==> config.mk <==
export PLATFORM = asap7
export DESIGN_NAME = comparador_filtrado
export DESIGN_NICKNAME = d
export VERILOG_FILES = /design/src/rtl/comparador_filtrado.sv
export SDC_FILE = /design/constraint.sdc
export NUM_CORES = 1
export LEC_CHECK = 0
export CAP_MARGIN = 20
export CORE_UTILIZATION = 60
export CORNER = TC
export CTS_BUF_LIST = BUFx8_ASAP7_75t_R BUFx16f_ASAP7_75t_R
export CTS_CLUSTER_DIAMETER = 50
export DETAILED_ROUTE_END_ITERATION = 10
export DONT_BUFFER_PORTS = 1
export PLACE_DENSITY = 0.79
export SETUP_SLACK_MARGIN = 30.0
export SYNTH_ARGS = -nofsm -noshare
export SYNTH_HDL_FRONTEND = slang
export SYNTH_SLANG_ARGS = --single-unit
==> constraint.sdc <==
# times in ps, capacitances in fF
create_clock -name clk -period 440 [get_ports clk]
set_input_delay 110 -clock clk [delete_from_list [all_inputs] [get_ports clk]]
set_output_delay 110 -clock clk [all_outputs]
set_load 2 [all_outputs]
==> src/rtl/comparador_filtrado.sv <==
// comparador_filtrado: registered signed/unsigned comparator with stability filter,
// one-hot LED decode and saturating commit counters.
module comparador_filtrado #(
    parameter int WIDTH   = 4,
    parameter int ESTABLE = 3,
    parameter int CNT_W   = 8
) (
    input  logic             clk,
    input  logic             rst_n,
    input  logic [WIDTH-1:0] A,
    input  logic [WIDTH-1:0] B,
    input  logic             valido,
    input  logic             modo_signo,
    input  logic             borrar,
    output logic [3:0]       leds,
    output logic             cambio,
    output logic [CNT_W-1:0] cuenta_a,
    output logic [CNT_W-1:0] cuenta_b
);
    localparam int CW = $clog2(ESTABLE + 1);
    // NADA marks "nothing committed", so raw never matches it.
    typedef enum logic [1:0] {NADA, IGUAL, AMAYOR, BMAYOR} res_t;
    typedef enum logic [1:0] {VACIO, CONFIRMA, FIJO} est_t;
    logic [WIDTH-1:0] r_a, r_b, w_ax, w_bx;
    logic             r_s, r_v, r_cambio;
    est_t             r_estado;
    res_t             r_cand, r_conf, w_raw, w_cval;
    logic [CW-1:0]    r_cnt;
    logic [CNT_W-1:0] r_cnta, r_cntb;
    logic             w_nuevo, w_sube, w_aborta, w_commit;
    // Flipping the sign bit maps two's-complement order onto unsigned order.
    always_comb begin
        w_ax = r_a;
        w_bx = r_b;
        w_ax[WIDTH-1] = r_a[WIDTH-1] ^ r_s;
        w_bx[WIDTH-1] = r_b[WIDTH-1] ^ r_s;
        w_raw = w_ax > w_bx ? AMAYOR : w_ax < w_bx ? BMAYOR : IGUAL;
        w_nuevo = r_v && (r_estado == VACIO
                  || (r_estado == CONFIRMA && w_raw != r_cand && w_raw != r_conf)
                  || (r_estado == FIJO && w_raw != r_conf));
        w_sube = r_v && r_estado == CONFIRMA && w_raw == r_cand;
        w_aborta = r_v && r_estado == CONFIRMA && w_raw != r_cand && w_raw == r_conf;
        w_commit = (w_nuevo && ESTABLE == 1) || (w_sube && (r_cnt + 1'b1) == CW'(ESTABLE));
        w_cval = w_nuevo ? w_raw : r_cand;
    end
    always_ff @(posedge clk or negedge rst_n) begin
        if (!rst_n) begin
            r_a      <= '0;
            r_b      <= '0;
            r_s      <= 1'b0;
            r_v      <= 1'b0;
            r_estado <= VACIO;
            r_cand   <= NADA;
            r_conf   <= NADA;
            r_cnt    <= '0;
            r_cambio <= 1'b0;
            r_cnta   <= '0;
            r_cntb   <= '0;
        end else begin
            r_v      <= valido;
            r_cambio <= w_commit;
            if (valido) begin
                r_a <= A;
                r_b <= B;
                r_s <= modo_signo;
            end
            if (w_nuevo) begin
                r_cand <= w_raw;
                r_cnt  <= CW'(1);
            end
            if (w_sube)
                r_cnt <= r_cnt + 1'b1;
            if (w_aborta) begin
                r_cnt    <= '0;
                r_estado <= FIJO;
            end
            if (w_commit) begin
                r_conf   <= w_cval;
                r_estado <= FIJO;
            end else if (w_nuevo || w_sube)
                r_estado <= CONFIRMA;
            if (borrar) begin
                r_cnta <= '0;
                r_cntb <= '0;
            end else if (w_commit) begin
                if (w_cval == AMAYOR && !(&r_cnta))
                    r_cnta <= r_cnta + 1'b1;
                if (w_cval == BMAYOR && !(&r_cntb))
                    r_cntb <= r_cntb + 1'b1;
            end
        end
    end
    assign leds     = {r_estado == CONFIRMA, r_conf == IGUAL, r_conf == BMAYOR, r_conf == AMAYOR};
    assign cambio   = r_cambio;
    assign cuenta_a = r_cnta;
    assign cuenta_b = r_cntb;
endmodule

==> impl_metrics.py <==
metrics = {
    "status": {
        "run_status": "finished clean",
    },
    "route": {
        "viasPerCell": 6.73,
        "drc": 0,
        "dr_wl_m4_um": 48,
        "vias": 2207,
        "routedWlPerCell_um": 1.66,
        "wl_m2_um": 196,
        "route.m3.wl_um": 284,
        "first_pass_iters": 3,
        "postRouteAntennaNets": 0,
        "routed_wl_um": 546,
        "drt-initial-drc-count": 49,
    },
    "synth": {
        "synth-async-reset-ratio_pct": 100,
        "syn_avg_cell_area_um2": 0.137,
        "synth_area_leader_cell": "DFFASRHQNx1",
        "yosys-top-cells-count": "35 x DFFASRHQNx1, 35 x INVx1, 19 x AO21x1, 19 x NOR2x1, 12 x NAND2x1",
        "netlist_top_cells_area": "DFFASRHQNx1 42%, AO21x1 5.3%, NOR2x1 5.3%",
        "ys_seq_area_share_pct": 42.0,
        "synthCells": 230,
        "ys_ff_latch": 35,
        "syn_area_um2": 31.6,
        "synth.distinct_cells": 38,
        "synthFlopType": "DFFASRHQNx1",
        "synth_top_area_share_pct": 42.0,
        "yosys_warnings": 1,
    },
    "place": {
        "hpwl_um": 400,
        "port-buffer-count": 0,
        "place_congestion": 0.551,
        "place_ws_ps": 19.2,
    },
    "power_and_ir_drop": {
        "p_sw_uw": 107,
        "combPwrFrac_pct": 36.7,
        "power.leakage_nw": 25.0,
        "power_uw": 290,
        "power_density_mw_per_mm2": 8030,
        "ir_worst_vdd_v": 0.00254,
        "seqPwrFrac_pct": 33.5,
        "swShare_pct": 36.7,
        "intPower_uw": 184,
        "pwr-share-clk_pct": 29.9,
    },
    "floorplanning": {
        "die_area_um2": 85.6,
        "die_h_um": 9.25,
        "num_rows": 26,
        "core_area_um2": 50.4,
        "initial_core_util_pct": 62.6,
        "io_pins": 34,
        "die_w_um": 9.25,
    },
    "layout": {
        "antenna_cells": 0,
        "fin_nets": 288,
        "drive_gt1_share_pct": 24.3,
        "syn2layout_area_growth_pct": 14.5,
        "num-fill-cells": 280,
    },
    "setup_path": {
        "critical_path_class": "reg -> reg",
        "cpPeakStageDelay_ps": 77,
        "cp_num_cells": 9,
        "r2r_slack_ps": 38,
        "start_kind": "flip-flop",
        "crit_family": "simple AND/OR/NAND/NOR gates",
        "worstPathCellList": "XNOR2x2 > AND2x4 > AND3x1 > OA21x2 > AO221x2 > NAND2x2 > OR4x2 > OR5x1 > OAI21x1",
        "critical_path.slowest_cell": "DFFASRHQNx1",
        "worstPathMaxFanout": 13,
        "cp.arrival_ps": 431,
        "reg2regPathDepth": 9,
        "critPathBufInv": 0,
        "end_kind": "flip-flop",
        "worstPathRequired_ps": 469,
    },
    "sta": {
        "worst_pin_slew_ps": 71.4,
        "fin_setup_tns_ps": 0,
        "setup_viol": 0,
        "grt_setup_unrepaired": "true",
        "postLayoutSetupSlackWorst_ps": 37.9,
        "hold_violations": 0,
        "finalCriticalPeriod_ps": 402,
        "fin_worst_skew_ps": 2.29,
        "slew_headroom_pct": 77.7,
        "finalCritPeriodShare_pct": 91.4,
        "finalMaxSlewViolations": 0,
        "fmax_mhz": 2490,
    },
    "clock_network": {
        "h-tree-depth": 2,
        "clock-sinks": 35,
        "clk_latency_ps": 47,
        "cts_tree": "done",
        "max-clock-path-buffers": 2,
        "path_clk_slew_ps": 15,
        "cts_root_buf": "BUFx8",
        "cts_hold_buf": 0,
        "cts_made_buffers": 5,
    },
    "global_route": {
        "grt_pass1_vias": 1998,
        "grt_max_degree": 36,
        "grt-ovfl-total": 0,
        "grt_pass1_wl_um": 885,
        "grt_usage_pct": 7.92,
    },
    "flow_run": {
        "cap_violations": 0,
    },
    "worst_hold_path": {
        "hp-class": "in -> async",
    },
}
==> registers in the layout, indices dropped and copies added, names as in the netlist <==
signal / cells
cambio: 1
r_conf: 2
r_v: 1
r_cnt: 2
cuenta_a: 8
r_a: 4
r_estado: 2
r_s: 1
cuenta_b: 8
r_b: 4
r_cand: 2
==> power by group through the flow <==
stage	combinational (mW)	sequential, mW	clock (mW)
6_report	0.106	0.0972	0.0867
5_1_grt	0.111	0.0982	0.0898
4_1_cts	0.105	0.0970	0.0869
3_5_place_dp	0.0956	0.0987	0
3_3_place_gp	0.0944	0.0986	0
2_1_floorplan	0.0957	0.0964	0
==> layout make-up <==
| class | count | area, um2 | share of cell area, % |
|---|---|---|---|
| Inverter | 37 | 1.66 | 4.60 |
| Sequential cell | 35 | 13.3 | 36.7 |
| Clock buffer | 7 | 1.22 | 3.39 |
| Tap cell | 52 | 1.52 | 4.20 |
| Clock inverter | 1 | 0.0437 | 0.121 |
| Tie cell | 35 | 1.53 | 4.24 |
| Timing Repair Buffer | 10 | 0.933 | 2.58 |
| Multi-Input combinational cell | 151 | 16.0 | 44.1 |
==> cells by family after synthesis <==
group           synth area share [%]
xor+xnor                        2.54
other cells                    0.139
flops                           42.0
compound gates                  18.9
simple gates                    29.1
buf+inv                         7.34
==> stage by stage <==
stage                     hold slack (ps)  cell area [um2]  utilization (%)  std cells
after floorplan                      54.8             33.1                -        264
after global placement               56.8             34.0             67.4        311
after detailed placement             59.5             34.0             67.4        311
after CTS                            37.6             35.8             70.9        324
after global routing                 35.7             36.1             71.7        328
final                                37.8             36.1             71.7        328
==> cell usage in the layout (no fill, tap or decap), types with 2 or more instances in the layout <==
cell,count
NAND2x1,12
AOI21x1,7
OR5x1,2
AND3x2,7
OR2x2,10
TIEHIx1,35
AND5x1,2
INVx1,36
AND2x4,2
BUFx3,9
AO22x1,3
AND2x2,10
AND3x1,6
BUFx8,7
NOR3x1,3
OR4x1,6
NAND3x1,3
DFFASRHQNx1,35
XNOR2x2,5
NOR2x1,19
AO21x2,2
OA21x2,5
OAI21x1,7
AOI211x1,2
AO21x1,19
OR3x1,6
AO32x1,3
==> final timing paths <==
check                          from     endpoint
min reg2reg                r_cnt[1]     r_cnt[1]
max reg2reg                  r_b[1]  cuenta_b[2]
min in group clk             valido          r_v
max                          r_b[1]  cuenta_b[2]
min                           rst_n       r_b[3]
max in group asynchronous     rst_n    r_conf[0]
==> what timing repair did <==
action	4_1_cts	5_1_grt
pin swaps	0	1
endpoints found under the hold margin	0	0
setup buffers	5	4
resized for setup	0	1
setup endpoints to repair	5	11
==> routing by layer <==
layer  vias to the layer above  GRT usage (%)  part of all wire (%)
M7                           -              0                     0
M1                         827              -                     -
M3                         123           16.6                    52
M6                           0              0                     0
M4                          24           2.83                   8.8
M2                        1233           16.7                    36
M5                           0           2.42                   3.1
==> worst register-to-register path, stage delays in order (launching register included) <==
cell and delay (ps):
DFFASRHQNx1 77, XNOR2x2 38, AND2x4 22, AND3x1 26
OA21x2 26, AO221x2 45, NAND2x2 13, OR4x2 68
OR5x1 59, OAI21x1 10
Note: power is estimated with default switching activity, not from simulation.
